[src/rtl/hazard_mdu_unit_pkg.sv]
// Shared types and constants for the hazard unit with MDU stall control (package hazard_pkg).
package hazard_pkg;

  localparam logic [1:0] FWD_RF = 2'b00;
  localparam logic [1:0] FWD_W  = 2'b01;
  localparam logic [1:0] FWD_M  = 2'b10;

  // Wide enough for MDU_LAT-2 with MDU_LAT up to 16.
  localparam int MDU_CNT_W = 4;

  typedef enum logic {
    IDLE = 1'b0,
    BUSY = 1'b1
  } mdu_state_t;

endpackage

[src/rtl/hazard_mdu_unit_if.sv]
// Datapath <-> hazard unit bundle. Perf counter signals exist only when HAZARD_PERF_EN is defined.
interface hazard_mdu_if #(
  parameter int REG_AW = 5,
  parameter int CNT_W  = 32
);
  logic [REG_AW-1:0] Rs1D, Rs2D;
  logic              UseRs1D, UseRs2D;
  logic [REG_AW-1:0] Rs1E, Rs2E, RdE;
  logic [REG_AW-1:0] RdM, RdW;
  logic              RegWriteM, RegWriteW;
  logic              ResultSrcE0;
  logic              PCSrcE;
  logic              MduStartE;
  logic [1:0]        ForwardAE, ForwardBE;
  logic              StallF, StallD, StallE;
  logic              FlushD, FlushE, FlushM;
  logic              MduBusy;
  logic              MduLastE;
`ifdef HAZARD_PERF_EN
  logic [CNT_W-1:0]  LoadStallCnt, MduStallCnt, FlushCnt;
`endif

  // The datapath drives pipeline state in; the hazard unit drives control out.
  modport master (
    output Rs1D, Rs2D, UseRs1D, UseRs2D, Rs1E, Rs2E, RdE, RdM, RdW,
           RegWriteM, RegWriteW, ResultSrcE0, PCSrcE, MduStartE,
    input  ForwardAE, ForwardBE, StallF, StallD, StallE,
           FlushD, FlushE, FlushM, MduBusy, MduLastE
`ifdef HAZARD_PERF_EN
   ,input  LoadStallCnt, MduStallCnt, FlushCnt
`endif
  );

  modport slave (
    input  Rs1D, Rs2D, UseRs1D, UseRs2D, Rs1E, Rs2E, RdE, RdM, RdW,
           RegWriteM, RegWriteW, ResultSrcE0, PCSrcE, MduStartE,
    output ForwardAE, ForwardBE, StallF, StallD, StallE,
           FlushD, FlushE, FlushM, MduBusy, MduLastE
`ifdef HAZARD_PERF_EN
   ,output LoadStallCnt, MduStallCnt, FlushCnt
`endif
  );

endinterface

[src/rtl/hazard_mdu_unit_mdu_fsm.sv]
// Holds an MDU instruction in Execute for MDU_LAT cycles; mdu_last_o marks the result-valid cycle.
module mdu_stall_fsm
  import hazard_pkg::*;
#(
  parameter int MDU_LAT = 4
) (
  input  logic                 clk,
  input  logic                 rst_n,
  input  logic                 mdu_start_i,
  output logic                 mdu_stall_o,
  output logic                 mdu_last_o,
  output logic                 mdu_busy_o,
  output mdu_state_t           state_o,
  output logic [MDU_CNT_W-1:0] cnt_o
);

  localparam logic [MDU_CNT_W-1:0] CNT_INIT = MDU_CNT_W'(MDU_LAT - 2);
  localparam logic [MDU_CNT_W-1:0] CNT_ONE  = MDU_CNT_W'(1);

  mdu_state_t           state_q;
  logic [MDU_CNT_W-1:0] cnt_q;
  logic                 busy_q, last_q, hold_q;

  // hold_q registers "BUSY and cnt != 0" so the BUSY part of the stall is glitch-free.
  always_ff @(posedge clk or negedge rst_n) begin
    if (!rst_n) begin
      state_q <= IDLE;
      cnt_q   <= '0;
      busy_q  <= 1'b0;
      last_q  <= 1'b0;
      hold_q  <= 1'b0;
    end else begin
      case (state_q)
        IDLE: begin
          if (mdu_start_i) begin
            state_q <= BUSY;
            cnt_q   <= CNT_INIT;
            busy_q  <= 1'b1;
            last_q  <= (CNT_INIT == '0);
            hold_q  <= (CNT_INIT != '0);
          end
        end
        BUSY: begin
          // MduStartE stays high while the same op is held; it is not a new start.
          if (cnt_q != '0) begin
            cnt_q  <= cnt_q - CNT_ONE;
            last_q <= (cnt_q == CNT_ONE);
            hold_q <= (cnt_q != CNT_ONE);
          end else begin
            state_q <= IDLE;
            busy_q  <= 1'b0;
            last_q  <= 1'b0;
            hold_q  <= 1'b0;
          end
        end
        default: begin
          state_q <= IDLE;
          cnt_q   <= '0;
          busy_q  <= 1'b0;
          last_q  <= 1'b0;
          hold_q  <= 1'b0;
        end
      endcase
    end
  end

  assign mdu_stall_o = ((state_q == IDLE) && mdu_start_i) || hold_q;
  assign mdu_last_o  = last_q;
  assign mdu_busy_o  = busy_q;
  assign state_o     = state_q;
  assign cnt_o       = cnt_q;

endmodule

[src/rtl/hazard_mdu_unit.sv]
// Forwarding, load-use stall, branch flush and MDU stall combining for the five-stage pipeline.
// Optional saturating perf counters are built when HAZARD_PERF_EN is defined.
module hazard_mdu_unit
  import hazard_pkg::*;
#(
  parameter int REG_AW  = 5,
  parameter int MDU_LAT = 4,
  parameter int CNT_W   = 32
) (
  input  logic                 clk,
  input  logic                 rst_n,
  hazard_mdu_if.slave          hz,
  output mdu_state_t           mdu_state_o,
  output logic [MDU_CNT_W-1:0] mdu_cnt_o
);

  logic [1:0] fwd_a, fwd_b;
  logic       load_stall;
  logic       mdu_stall;
  logic       mdu_last, mdu_busy;

  // M has priority over W since it carries the younger result; x0 is never forwarded.
  always_comb begin
    fwd_a = FWD_RF;
    if (hz.RegWriteM && (hz.Rs1E == hz.RdM) && (hz.Rs1E != '0))
      fwd_a = FWD_M;
    else if (hz.RegWriteW && (hz.Rs1E == hz.RdW) && (hz.Rs1E != '0))
      fwd_a = FWD_W;
  end

  always_comb begin
    fwd_b = FWD_RF;
    if (hz.RegWriteM && (hz.Rs2E == hz.RdM) && (hz.Rs2E != '0))
      fwd_b = FWD_M;
    else if (hz.RegWriteW && (hz.Rs2E == hz.RdW) && (hz.Rs2E != '0))
      fwd_b = FWD_W;
  end

  assign load_stall = hz.ResultSrcE0 && (hz.RdE != '0) &&
                      ((hz.UseRs1D && (hz.Rs1D == hz.RdE)) ||
                       (hz.UseRs2D && (hz.Rs2D == hz.RdE)));

  mdu_stall_fsm #(
    .MDU_LAT (MDU_LAT)
  ) u_mdu_fsm (
    .clk         (clk),
    .rst_n       (rst_n),
    .mdu_start_i (hz.MduStartE),
    .mdu_stall_o (mdu_stall),
    .mdu_last_o  (mdu_last),
    .mdu_busy_o  (mdu_busy),
    .state_o     (mdu_state_o),
    .cnt_o       (mdu_cnt_o)
  );

  assign hz.ForwardAE = fwd_a;
  assign hz.ForwardBE = fwd_b;
  assign hz.StallE    = mdu_stall;
  assign hz.StallF    = (load_stall || mdu_stall) && !hz.PCSrcE;
  assign hz.StallD    = (load_stall || mdu_stall) && !hz.PCSrcE;
  assign hz.FlushM    = mdu_stall;
  assign hz.FlushD    = hz.PCSrcE;
  // Squashing E while the MDU op is held would kill it; the load bubble waits until it leaves.
  assign hz.FlushE    = hz.PCSrcE || (load_stall && !mdu_stall);
  assign hz.MduBusy   = mdu_busy;
  assign hz.MduLastE  = mdu_last;

`ifdef HAZARD_PERF_EN
  logic [CNT_W-1:0] load_cnt_q, mdu_cnt_q, flush_cnt_q;

  always_ff @(posedge clk or negedge rst_n) begin
    if (!rst_n) begin
      load_cnt_q  <= '0;
      mdu_cnt_q   <= '0;
      flush_cnt_q <= '0;
    end else begin
      if (load_stall && !hz.PCSrcE && (load_cnt_q != '1))
        load_cnt_q <= load_cnt_q + 1'b1;
      if (mdu_stall && (mdu_cnt_q != '1))
        mdu_cnt_q <= mdu_cnt_q + 1'b1;
      if (hz.PCSrcE && (flush_cnt_q != '1))
        flush_cnt_q <= flush_cnt_q + 1'b1;
    end
  end

  assign hz.LoadStallCnt = load_cnt_q;
  assign hz.MduStallCnt  = mdu_cnt_q;
  assign hz.FlushCnt     = flush_cnt_q;
`endif

endmodule

[src/flat_wrapper.sv]
// flat-port wrapper written by rule: the top's interface ports become plain ports
module hazard_mdu_unit_flat import hazard_pkg::*;
#(
  parameter int REG_AW  = 5,
  parameter int MDU_LAT = 4,
  parameter int CNT_W   = 32
)
  (clk, rst_n, mdu_state_o, mdu_cnt_o, hz_Rs1D, hz_Rs2D, hz_UseRs1D, hz_UseRs2D, hz_Rs1E, hz_Rs2E, hz_RdE, hz_RdM, hz_RdW, hz_RegWriteM, hz_RegWriteW, hz_ResultSrcE0, hz_PCSrcE, hz_MduStartE, hz_ForwardAE, hz_ForwardBE, hz_StallF, hz_StallD, hz_StallE, hz_FlushD, hz_FlushE, hz_FlushM, hz_MduBusy, hz_MduLastE);
  hazard_mdu_if #(.REG_AW(REG_AW), .CNT_W(CNT_W)) hz_i ();
  input  logic clk;
  input  logic rst_n;
  output mdu_state_t mdu_state_o;
  output logic [MDU_CNT_W-1:0] mdu_cnt_o;
  input wire logic [$bits(hz_i.Rs1D)-1:0] hz_Rs1D;
  input wire logic [$bits(hz_i.Rs2D)-1:0] hz_Rs2D;
  input wire logic [$bits(hz_i.UseRs1D)-1:0] hz_UseRs1D;
  input wire logic [$bits(hz_i.UseRs2D)-1:0] hz_UseRs2D;
  input wire logic [$bits(hz_i.Rs1E)-1:0] hz_Rs1E;
  input wire logic [$bits(hz_i.Rs2E)-1:0] hz_Rs2E;
  input wire logic [$bits(hz_i.RdE)-1:0] hz_RdE;
  input wire logic [$bits(hz_i.RdM)-1:0] hz_RdM;
  input wire logic [$bits(hz_i.RdW)-1:0] hz_RdW;
  input wire logic [$bits(hz_i.RegWriteM)-1:0] hz_RegWriteM;
  input wire logic [$bits(hz_i.RegWriteW)-1:0] hz_RegWriteW;
  input wire logic [$bits(hz_i.ResultSrcE0)-1:0] hz_ResultSrcE0;
  input wire logic [$bits(hz_i.PCSrcE)-1:0] hz_PCSrcE;
  input wire logic [$bits(hz_i.MduStartE)-1:0] hz_MduStartE;
  output wire logic [$bits(hz_i.ForwardAE)-1:0] hz_ForwardAE;
  output wire logic [$bits(hz_i.ForwardBE)-1:0] hz_ForwardBE;
  output wire logic [$bits(hz_i.StallF)-1:0] hz_StallF;
  output wire logic [$bits(hz_i.StallD)-1:0] hz_StallD;
  output wire logic [$bits(hz_i.StallE)-1:0] hz_StallE;
  output wire logic [$bits(hz_i.FlushD)-1:0] hz_FlushD;
  output wire logic [$bits(hz_i.FlushE)-1:0] hz_FlushE;
  output wire logic [$bits(hz_i.FlushM)-1:0] hz_FlushM;
  output wire logic [$bits(hz_i.MduBusy)-1:0] hz_MduBusy;
  output wire logic [$bits(hz_i.MduLastE)-1:0] hz_MduLastE;
  assign hz_i.Rs1D = hz_Rs1D;
  assign hz_i.Rs2D = hz_Rs2D;
  assign hz_i.UseRs1D = hz_UseRs1D;
  assign hz_i.UseRs2D = hz_UseRs2D;
  assign hz_i.Rs1E = hz_Rs1E;
  assign hz_i.Rs2E = hz_Rs2E;
  assign hz_i.RdE = hz_RdE;
  assign hz_i.RdM = hz_RdM;
  assign hz_i.RdW = hz_RdW;
  assign hz_i.RegWriteM = hz_RegWriteM;
  assign hz_i.RegWriteW = hz_RegWriteW;
  assign hz_i.ResultSrcE0 = hz_ResultSrcE0;
  assign hz_i.PCSrcE = hz_PCSrcE;
  assign hz_i.MduStartE = hz_MduStartE;
  assign hz_ForwardAE = hz_i.ForwardAE;
  assign hz_ForwardBE = hz_i.ForwardBE;
  assign hz_StallF = hz_i.StallF;
  assign hz_StallD = hz_i.StallD;
  assign hz_StallE = hz_i.StallE;
  assign hz_FlushD = hz_i.FlushD;
  assign hz_FlushE = hz_i.FlushE;
  assign hz_FlushM = hz_i.FlushM;
  assign hz_MduBusy = hz_i.MduBusy;
  assign hz_MduLastE = hz_i.MduLastE;
  hazard_mdu_unit #(.REG_AW(REG_AW), .MDU_LAT(MDU_LAT), .CNT_W(CNT_W)) u_core (.clk(clk), .rst_n(rst_n), .hz(hz_i), .mdu_state_o(mdu_state_o), .mdu_cnt_o(mdu_cnt_o));
endmodule
[config.mk]
export PLATFORM = ihp-sg13g2
export DESIGN_NAME = hazard_mdu_unit_flat
export DESIGN_NICKNAME = d
export VERILOG_FILES = /design/src/rtl/hazard_mdu_unit_pkg.sv /design/src/rtl/hazard_mdu_unit_if.sv /design/src/rtl/hazard_mdu_unit_mdu_fsm.sv /design/src/rtl/hazard_mdu_unit.sv /design/src/flat_wrapper.sv
export SDC_FILE = /design/constraint.sdc
export NUM_CORES = 1
export LEC_CHECK = 0
export BUFFER_PORTS_ARGS = -buffer_cell sg13g2_buf_2
export CAP_MARGIN = 20
export CORE_AREA = 22 22 85 88
export CTS_BUF_LIST = sg13g2_buf_8
export CTS_CLUSTER_DIAMETER = 80
export DETAILED_ROUTE_END_ITERATION = 8
export DIE_AREA = 0 0 107 110
export PLACE_DENSITY = 0.71
export SETUP_SLACK_MARGIN = 0.2
export SYNTH_ARGS = -nofsm -noshare
export SYNTH_HDL_FRONTEND = slang
export SYNTH_SLANG_ARGS = --single-unit
export TNS_END_PERCENT = 10
[constraint.sdc]
create_clock -name clk -period 1 [get_ports clk]
set_input_delay 0.15 -clock clk [delete_from_list [all_inputs] [get_ports clk]]
set_output_delay 0.15 -clock clk [all_outputs]
set_load 0.005 [all_outputs]
* Word-level counts from Yosys, hierarchy flattened
Index checks and enable logic that the tools add are counted.
** Cells by class
- Add/sub/neg operators :: 1
- Equal/unequal tests :: 11
- Mux-type cells :: 18
- Bitwise logic cells :: 1
- Reduce and logical (&&, ||, !) cells :: 27
** Operator list (number)
- equality test 5 bit :: 6
- logical AND 1 bit :: 15
- nonzero test 5 bit :: 3
- two-way mux 1 bit :: 9
- two-way mux 4 bit :: 2
- one-hot mux 1 bit (2 select lines) :: 4
- one-hot mux 4 bit (2 select lines) :: 1
- equality test 4 x 1 -> 1 bit, second input constant :: 1
- logical OR 1 bit :: 4
- two-way mux 2 bit :: 2
- inequality test 2 bit, second input constant :: 2
- inequality test 4 x 1 -> 1 bit, second input constant :: 1
- AND reduction 2 bit :: 2
- nonzero test 4 bit :: 1
- subtractor 4 x 1 -> 4 bit, second input constant :: 1
- logical NOT 1 bit :: 2
- inequality test 2 x 1 -> 1 bit, second input constant :: 1
- NOT 1 bit :: 1
** Word-level totals
- Register bits :: 8
- Input port bits :: 44
- Output and inout port bits :: 17
- Word-level logic and storage cells :: 63

* Depth between registers and ports, before layout
Gate-level depths: netlist of run 1.
- Depth in word-level cells :: 6
- Mapped depth :: 5
- Mapped depth without buffers :: 4

* By module
Synthesis of run 1 repeated with hierarchy kept, for this count alone.
** Unflattened totals
- Cells, all modules :: 97
- Area, all modules :: 1453.2 um^2
** By module, submodules not included
- hazard_mdu_unit :: instances 1, cells an instance 60, area each 805.6 um^2, sequential area each 0.0 um^2
- mdu_stall_fsm :: instances 1, cells an instance 37, area each 647.6 um^2, sequential area each 391.9 um^2

* Worst setup path before layout of run 1
No wires, ideal clock.
- Path type :: input to output
- Start :: input port hz_RdE[4]
- End :: output port hz_StallF
- Data arrival time :: 0.711 ns
- Data required time :: 0.850 ns
- Setup slack :: 0.139 ns
- Stages on the path :: 5
- Path buffers :: 1
- Cells stage by stage :: xor2_1 > nor4_1 > a22oi_1 > o21ai_1 > buf_1
** Between the ends
- Cells in the longest elaborated chain, start to end :: 6
- Elaborated cells between the ends (all ways) :: 10
- Those cells by class :: 2 x eq/ne; 8 x reduce/logical
** Ends and longest elaborated chain
- from (decl) :: line flat_wrapper.sv:20 : input wire logic [$bits(hz_i.RdE)-1:0] hz_RdE;
- equality test 5 bit (on tied branches) :: line hazard_mdu_unit.sv:40, hazard_mdu_unit.sv:41
- logical AND 1 bit (on tied branches) :: line hazard_mdu_unit.sv:40, hazard_mdu_unit.sv:41
- logical OR 1 bit :: line hazard_mdu_unit.sv:40 : ((hz.UseRs1D && (hz.Rs1D == hz.RdE)) ||
- logical AND 1 bit (*) :: line hazard_mdu_unit.sv:39 : assign load_stall = hz.ResultSrcE0 && (hz.RdE != '0) &&
- logical OR 1 bit (*)
- logical AND 1 bit (*)
- to (decl) :: line flat_wrapper.sv:30 : output wire logic [$bits(hz_i.StallF)-1:0] hz_StallF;
Every way passes the cells marked *; elsewhere a longest branch is shown, timed or not.

* Worst setup path after layout of run 1
- Start :: input port hz_Rs1E[4]
- End :: output port hz_ForwardAE[0]
** Between the ends
- Cells in the longest elaborated chain, start to end :: 5
- Elaborated cells between the ends (all ways) :: 9
- Those cells by class :: 2 x eq/ne; 2 x mux; 5 x reduce/logical
** Ends and longest elaborated chain
- from (decl) :: line flat_wrapper.sv:18 : input wire logic [$bits(hz_i.Rs1E)-1:0] hz_Rs1E;
- equality test 5 bit :: line hazard_mdu_unit.sv:27 : else if (hz.RegWriteW && (hz.Rs1E == hz.RdW) && (hz.Rs1E != '0))
- logical AND 1 bit (2 in a row) :: line hazard_mdu_unit.sv:27
- two-way mux 1 bit :: line hazard_mdu_unit.sv:27
- two-way mux 2 bit (*) :: line hazard_mdu_unit.sv:25 : if (hz.RegWriteM && (hz.Rs1E == hz.RdM) && (hz.Rs1E != '0))
- to (decl) :: line flat_wrapper.sv:28 : output wire logic [$bits(hz_i.ForwardAE)-1:0] hz_ForwardAE;
Marks and branches as above.

==> reports/metrics.cfg, run 1 <==
[run_status]
status=finished with violations
violations=setup timing

[setup_path]
r2r_setup_slack_ps=260
worst_ep_required_time_ps=850
max_stage_delay_ps=160
start_kind=primary input
reg2reg_depth=4
critPathMostFrequentCell=nor4_2
cp_num_buf_inv=3
worstPathArrival_ps=860
path_cells=buf_16 > buf_1 > nor4_2 > nor2b_2 > nor4_2 > nor4_2 > buf_2
criticalPathCategory=in2out
crit_family=simple AND/OR/NAND/NOR gates
timing.rr.end=u_core.u_mdu_fsm.mdu_busy_o
cp-end-kind=primary output
crit_fanout=2
cpMaxStageDelayCell=nor2b_2
r2r_start=u_core.u_mdu_fsm.state_o

[clocking]
clockRootBuffer=buf_8
clk_latency_ps=120
cts_buffer_depth=2
clk_pin_slew_ps=20
cts_buffers=3
cts_tree=done
cts_htree_levels=1
cts_sinks=8

[synth]
synth_area_leaders=dfrbpq_1 27%, xnor2_1 18%, nor4_2 12%, xor2_1 12%, o21ai_1 4.4%
ys.flop_type=dfrbpq_1
synth_common_cells=18 x xnor2_1, 12 x xor2_1, 8 x dfrbpq_1, 8 x nor4_2, 7 x o21ai_1
synth_top_area_share_pct=27.07
ys_seq_area_share_pct=27.07
ys_warn_count=1
syn_area_um2=1448
syn_area_per_cell_um2=15.24
ys_types=23
netlist_instances=95
yosysMostFrequentCell=xnor2_1
synth_seq_cells=8
yosys.area.top_type=dfrbpq_1
synth_nets=139

[detailed_routing]
drt_iter0_markers=79
wl_mm=4.940
ant_nets=0
routedWlPerCell_um=29.94
vias_per_cell=5.479
vias=904
drc=0
first_pass_iters=4
wl_metal2_mm=2.682
metal3WireLength_mm=2.122
metal4WireLength_um=135

[timing]
rsz0062_at_grt=yes
drv_fanout=0
holdWs_ps=286.8
finClkSkew_ps=1.534
max_slew_margin_pct=92.57
fmax_mhz=991.1
final_max_slew_viol_count=0
setup_viol=1
finalSetupTns_ps=-8.957
post-route-worst-setup-slack_ps=-8.957
fin_crit_sh_pct=100.9
tightest_slew_ps=186.3
final.min_clock_period_ps=1009
finalHoldViolCount=0

[grt]
grt_max_degree=9
antenna_found_initial=0
grt_pass1_wl_mm=6.580
gr-total-overflow=0
grt_pass1_vias=939
track_usage_pct=5.409

[floorplanning]
rows=17
placeableCoreArea_um2=4041
start_util_pct=35.83
die_area_um2=11770
die_x_um=107
ios=61
die_h_um=110
nWellTaps=0

[cells_and_area]
seq_area_um2=395.5
drive_above_1_share_pct=49.70
fillers=196
multi_input_area_um2=1011
final_util_pct=62.46
final_cell_area_um2=2524
final_nets=211
antenna_cells=0
area_growth_syn_to_layout_pct=74.31

[place]
hpwlAfterDp_mm=3.899
port_buffers=60
gp_congestion=0.5929
dpl-instance-area_um2=2014

[power_and_ir_drop]
cellPowerDensity_nw_per_um2=644.6
vdd_drop_max_mv=5.720
p_leak_uw=0.1249

[flow_run]
cap_violations=0

[hold_path]
holdCritPathClass=in2async

==> cell type report <==
cell class | instances | area share [%]
Multi-Input combinational cell | 77 | 40.04
Inverter | 7 | 1.725
Sequential cell | 8 | 15.67
Clock buffer | 3 | 2.804
Timing Repair Buffer | 70 | 39.76
==> per-stage QoR <==
| step | total power [uW] | instances | setup WS (ps) |
|---|---|---|---|
| after detailed placement | 1229 | 158 | 7.336 |
| after global routing | 1715 | 165 | -75.28 |
| final | 1627 | 165 | -8.957 |
| after floorplan | 943.2 | 95 | 145.9 |
| after global placement | 1210 | 158 | 18.82 |
| after CTS | 1547 | 163 | 25.84 |
==> state kept, by name, indices dropped and copies added (netlist names) <==
register                     cells
u_core.u_mdu_fsm.hold_q          1
u_core.u_mdu_fsm.state_o         1
u_core.u_mdu_fsm.mdu_last_o      1
u_core.u_mdu_fsm.mdu_busy_o      1
u_core.u_mdu_fsm.cnt_o           4
==> cell families after synthesis <==
| kind of cell | share of synthesized area (%) |
|---|---|
| AOI/OAI and AO/OA | 9.519 |
| xor gates and xnor gates | 30.08 |
| buffers and inverters | 4.512 |
| DFF | 27.07 |
| and+or+nand+nor | 28.82 |
==> layout by cell type, fill, tap and decap left out, types with 3 or more instances in the layout <==
| cell | Yosys | layout |
|---|---|---|
| buf_2 | 0 | 44 |
| xnor2_1 | 18 | 18 |
| buf_8 | 0 | 14 |
| xor2_1 | 12 | 12 |
| nor4_2 | 8 | 9 |
| buf_1 | 3 | 8 |
| o21ai_1 | 7 | 7 |
| inv_1 | 6 | 6 |
| buf_16 | 0 | 6 |
| dfrbpq_1 | 8 | 6 |
| nand2_1 | 5 | 5 |
| nand4_1 | 4 | 4 |
| nor2b_2 | 2 | 3 |
| nor2_1 | 3 | 3 |
| and2_1 | 3 | 3 |
==> per-layer routing <==
metal	track usage [%]	part of all wire, %	vias to the layer above
Metal5	0	0	-
Metal4	0.2042	2.7	0
Metal3	8.217	43	17
Metal2	13.85	54	415
Metal1	-	-	472
==> power by group <==
| part | internal, uW | switching (uW) | total, uW |
|---|---|---|---|
| Clock | 220 | 81.7 | 302 |
| Sequential | 605 | 81.9 | 687 |
| Combinational | 362 | 276 | 638 |
| Total | 1190 | 440 | 1630 |
==> worst max-delay path by stage <==
stage,cells after the start,end,from,slack [ps]
floorplan,5,hz_StallF,hz_RdE[4],150
global placement,6,hz_StallF,hz_RdE[4],20
detailed placement,6,hz_StallD,hz_RdE[4],7
CTS,6,hz_ForwardAE[0],hz_Rs1E[1],30
global route,7,hz_ForwardAE[0],hz_Rs1E[4],-80
finish,7,hz_ForwardAE[0],hz_Rs1E[4],-9
==> what timing repair did <==
item                                    in CTS  in global routing
hold buffers                                 0                  0
cloned                                       0                  0
setup buffers                                2                  2
pin swaps                                    7                 21
endpoints found under the setup margin      13                 11
resized for setup                            4                 27
Note: power is estimated with default switching activity, not from simulation.
==> run 2: changes to the inputs <==
==> constraint.sdc (replaced) <==
create_clock -name clk -period 1.1 [get_ports clk]
set_input_delay 0.165 -clock clk [delete_from_list [all_inputs] [get_ports clk]]
set_output_delay 0.165 -clock clk [all_outputs]
set_load 0.005 [all_outputs]
==> reports/metrics.cfg, run 2 (same netlist as run 1, synthesis figures left out) <==
[run_status]
status=complete, no violations

[timing]
rsz0062_at_grt=yes
max_slew_margin_pct=92.26  ; -0.31 points
fmax_mhz=983.5
finalHoldViolCount=0  ; unchanged
post-route-worst-setup-slack_ps=83.25  ; +92.21 ps
finalSetupTns_ps=0  ; +8.957 ps
drv_fanout=0  ; unchanged
tightest_slew_ps=194.0  ; +7.723 ps
fin_crit_sh_pct=92.43
final_max_slew_viol_count=0  ; unchanged
setup_viol=0  ; -1
final.min_clock_period_ps=1017
finClkSkew_ps=0.5541  ; -0.9799 ps

[clocking]
cts_htree_levels=1  ; unchanged
cts_buffers=3  ; unchanged
cts_sinks=8  ; unchanged
clockRootBuffer=buf_8
cts_buffer_depth=2  ; unchanged
clk_latency_ps=120  ; about the same
clk_pin_slew_ps=20  ; about the same
cts_tree=done

[grt]
grt_pass1_wl_mm=6.624  ; +0.67%
antenna_found_initial=0  ; unchanged
grt_pass1_vias=969  ; +3.2%
gr-total-overflow=0  ; unchanged
track_usage_pct=5.346  ; -0.063 points
grt_max_degree=9  ; unchanged

[place]
port_buffers=60  ; unchanged
dp_cells=154  ; -2.5%
gp_congestion=0.5945  ; +0.27%
dp_slack_ps=60.27  ; +52.93 ps
hpwlAfterDp_mm=3.836  ; -1.6%

[detailed_routing]
vias=873  ; -3.4%
drt_iter0_markers=40  ; -49%
vias_per_cell=5.491  ; +0.21%
first_pass_iters=4  ; unchanged
wl_mm=4.530  ; -8.3%
routedWlPerCell_um=28.49  ; -4.8%
metal3WireLength_mm=2.083  ; -1.8%
drc=0  ; unchanged
ant_nets=0  ; unchanged
wl_metal2_mm=2.356  ; -12%
metal4WireLength_um=90  ; -33%

[cells_and_area]
final_common_cell=buf_2
fillers=224  ; +14%
mostFrequentLayoutCells=49 x buf_2, 18 x xnor2_1, 12 x xor2_1, 12 x buf_8, 9 x nor4_2
antenna_cells=0  ; unchanged
largest_register_ffs=4  ; unchanged
final_util_pct=56.58  ; -5.9 points
final_cells=159  ; -3.6%
drive_above_1_share_pct=48.43  ; -1.3 points
final_nets=205  ; -2.8%
area_growth_syn_to_layout_pct=57.89

[floorplanning]
ios=61  ; unchanged
placeableCoreArea_um2=4041  ; unchanged
die_area_um2=11770  ; unchanged
rows=17  ; unchanged
nWellTaps=0  ; unchanged
die_h_um=110  ; unchanged
start_util_pct=35.83  ; unchanged
die_x_um=107  ; unchanged

[flow_run]
cap_violations=0  ; unchanged

[power_and_ir_drop]
p_leak_uw=0.1297  ; +3.8%
cellPowerDensity_nw_per_um2=624.6  ; -3.1%
power_uw=1428  ; -12%
vdd_drop_max_mv=2.229  ; -61%

[setup_path]
worstPathArrival_ps=850  ; about the same
crit_fanout=3  ; +1
start_kind=primary input
criticalPathCategory=in2out
worst_ep_required_time_ps=940  ; +90 ps
cp-end-kind=primary output

[hold_path]
holdCritPathClass=in2async

-- run 2: cell types whose count changed in the layout (fill, tap and decap cells not counted), moves of 2 or more --
cell	previous run	this run
buf_2	44	49
buf_1	8	4
buf_8	14	12
buf_16	6	2
-- run 2: through the flow --
stage	hold WS, ps	cell area [um2]
after global routing	305.8	2286
final	296.5	2286
after CTS	292.9	2232
after detailed placement	298.5	1985
after global placement	301.9	1985
after floorplan	262.0	1448
-- run 2: worst paths after layout --
path,start,end,slack (ps),cells past startpoint
setup / recovery,hz_Rs1E[3],hz_ForwardAE[0],80,6
hold / removal,rst_n,u_core.u_mdu_fsm.state_o,300,1
setup reg to reg,u_core.u_mdu_fsm.state_o,u_core.u_mdu_fsm.mdu_last_o,310,5
hold reg to reg,u_core.u_mdu_fsm.mdu_last_o,u_core.u_mdu_fsm.mdu_last_o,300,2
max in group asynchronous,rst_n,u_core.u_mdu_fsm.mdu_last_o,780,1
min in group clk,u_core.u_mdu_fsm.mdu_last_o,u_core.u_mdu_fsm.mdu_last_o,300,2
-- run 2: critical path, stage by stage --
cell and delay (ps):
buf_2 80, nor4_2 150, nor2b_2 150, nor4_2 60, nor4_2 130, buf_2 110
-- run 2: report_power, final --
group	internal [uW]	switching, uW
clock	200	78.5
combinational	288	244
sequential	546	70.0
total	1030	393
-- run 2: cell type report --
cell class,instances,area (um2),share of cell area (%)
Clock buffer,3,70.76,3.095
Inverter,7,43.55,1.905
Multi-Input combinational cell,77,1002,43.81
Sequential cell,8,393.7,17.22
Timing Repair Buffer,64,776.6,33.97
-- run 2: metal layers --
layer / share of wire (%) / up-vias / track usage, %
Metal3: 46 / 14 / 8.471
Metal5: 0 / - / 0
Metal1: - / 464 / -
Metal2: 52 / 395 / 13.24
Metal4: 2.0 / 0 / 0.2042
-- run 2: what timing repair did --
item / CTS / global route
setup endpoints to repair: 7 / 7
hold buffers: 0 / 0
pin swaps: 19 / 7
setup buffers: 1 / 1
gates resized for setup: 14 / 3
==> run 3: changes to the inputs <==
--- a/config.mk
+++ b/config.mk
@@ -14,6 +14,7 @@
 export DIE_AREA = 0 0 107 110
 export PLACE_DENSITY = 0.71
 export SETUP_SLACK_MARGIN = 0.2
+export SKIP_CTS_REPAIR_TIMING = 1
 export SYNTH_ARGS = -nofsm -noshare
 export SYNTH_HDL_FRONTEND = slang
 export SYNTH_SLANG_ARGS = --single-unit
==> constraint.sdc (replaced) <==
create_clock -name clk -period 0.94 [get_ports clk]
set_input_delay 0.141 -clock clk [delete_from_list [all_inputs] [get_ports clk]]
set_output_delay 0.141 -clock clk [all_outputs]
set_load 0.005 [all_outputs]
==> reports/metrics.cfg, run 3 (same netlist as run 1, synthesis figures left out) <==
[run_status]
status=finished with violations
violations=setup timing

[clocking]
clockRootBuffer=buf_8
cts_htree_levels=1  ; unchanged
cts_buffer_depth=2  ; unchanged
clk_pin_slew_ps=20  ; about the same
cts_tree=done
clk_latency_ps=120  ; about the same
cts_sinks=8  ; unchanged
cts_buffers=3  ; unchanged

[detailed_routing]
first_pass_iters=4  ; unchanged
vias=903  ; +3.4%
wl_mm=4.743  ; +4.7%
drt_iter0_markers=32  ; -20%
drc=0  ; unchanged
vias_per_cell=5.375  ; -2.1%
ant_nets=0  ; unchanged
routedWlPerCell_um=28.23  ; -0.91%

[timing]
fin_crit_sh_pct=104.4
setup_viol=4  ; +4
max_slew_margin_pct=88.98  ; -3.3 points
drv_fanout=0  ; unchanged
tightest_slew_ps=276.3  ; +82.30 ps
finClkSkew_ps=0.8651  ; +0.3110 ps
holdWs_ps=274.9  ; -21.58 ps
rsz0062_at_grt=yes
post-route-worst-setup-slack_ps=-40.94  ; -124.2 ps
finalHoldViolCount=0  ; unchanged
fmax_mhz=1019
final.min_clock_period_ps=980.9
final_max_slew_viol_count=0  ; unchanged

[cells_and_area]
area_growth_syn_to_layout_pct=63.91
antenna_cells=0  ; unchanged
largest_register_ffs=4  ; unchanged
final_cell_area_um2=2373  ; +3.8%
final_common_cell=buf_2
mostFrequentLayoutCells=52 x buf_2, 18 x xnor2_1, 12 x xor2_1
final_nets=214  ; +4.4%
final_util_pct=58.73  ; +2.2 points
drive_above_1_share_pct=51.79  ; +3.4 points

[setup_path]
path_cells=buf_2 > xor2_1 > nor4_2 > a22oi_1 > o21ai_1 > buf_2
start_kind=primary input
criticalPathCategory=in2out
crit_family=compound AO/OA/AOI/OAI gates
worstPathArrival_ps=840  ; about the same
critPathMostFrequentCell=buf_2
max_stage_delay_ps=150  ; about the same
cp_num_buf_inv=2  ; unchanged
cpMaxStageDelayCell=nor4_2
crit_fanout=2  ; -1
worst_ep_required_time_ps=800  ; -140 ps
cp-end-kind=primary output

[floorplanning]
placeableCoreArea_um2=4041  ; unchanged
ios=61  ; unchanged
nWellTaps=0  ; unchanged
rows=17  ; unchanged
die_h_um=110  ; unchanged
die_area_um2=11770  ; unchanged
start_util_pct=35.83  ; unchanged
die_x_um=107  ; unchanged

[power_and_ir_drop]
pwr-share-seq_pct=42.1  ; -1.1 points
p_leak_uw=0.1270  ; -2.1%
p_sw_uw=490.7  ; +25%
p_int_uw=1256  ; +21%
p_clk_share_pct=18.4  ; -1.1 points
power_uw=1747  ; +22%
cellPowerDensity_nw_per_um2=736.0  ; +18%
vdd_drop_max_mv=3.664  ; +64%
p_comb_share_pct=39.5  ; +2.2 points
power.share.switching_pct=28.09  ; +0.58 points

[grt]
grt_pass1_wl_mm=6.458  ; -2.5%
grt_pass1_vias=975  ; +0.62%
gr-total-overflow=0  ; unchanged
antenna_found_initial=0  ; unchanged
track_usage_pct=5.140  ; -0.21 points
grt_max_degree=9  ; unchanged

[place]
gp_congestion=0.5957  ; +0.20%
dpl-instance-area_um2=2065  ; +4.0%
port_buffers=60  ; unchanged
hpwlAfterDp_mm=3.941  ; +2.7%

[flow_run]
cap_violations=0  ; unchanged

[hold_path]
holdCritPathClass=in2async

run 3: cell count changes in the layout (fill, tap and decap cells not counted), moves of 2 or more:
cell     change
a21oi_1      -2
buf_1        +6
a21oi_2      +2
buf_2        +3
nor2_2       +2
nor2_1       -2
run 3: cell type report:
class,instances,area [um2]
Inverter,7,45.36
Timing Repair Buffer,73,838.3
Fill cell,212,1667
Multi-Input combinational cell,77,1023
Clock buffer,3,70.76
Sequential cell,8,395.5
run 3: power by group through the flow:
stage                     combinational (uW)  sequential [uW]  clock, uW
after floorplan                          296              708          0
after detailed placement                 586              721          0
final                                    690              735        322
after CTS                                593              718        327
after global routing                     748              747        335
after global placement                   572              719          0
run 3: through the flow:
| step | setup WS, ps | TNS [ps] | cells |
|---|---|---|---|
| after floorplan | 103.9 | 0 | 95 |
| after global placement | -14.55 | -42.96 | 165 |
| after detailed placement | -72.95 | -254.7 | 165 |
| after CTS | -75.66 | -272.2 | 168 |
| after global routing | -89.56 | -395.8 | 168 |
| final | -40.94 | -123.1 | 168 |
run 3: metal layers:
metal	part of all wire [%]	wire, um	vias to the layer above	GRT usage, %
Metal5	0	0	-	0
Metal3	45	2134	12	8.376
Metal4	1.1	50	0	0
Metal2	54	2558	410	12.62
Metal1	-	-	481	-
run 3: path summary, 6_finish.rpt:
kind	from	end	slack [ps]	cells past startpoint
max	hz_Rs1D[1]	hz_StallD	-40	6
min	rst_n	u_core.u_mdu_fsm.mdu_busy_o	270	1
max in group asynchronous	rst_n	u_core.u_mdu_fsm.cnt_o[2]	640	1
min reg2reg	u_core.u_mdu_fsm.mdu_last_o	u_core.u_mdu_fsm.mdu_last_o	300	2
min in group clk	u_core.u_mdu_fsm.mdu_last_o	u_core.u_mdu_fsm.mdu_last_o	300	2
max reg2reg	u_core.u_mdu_fsm.state_o	u_core.u_mdu_fsm.state_o	100	4
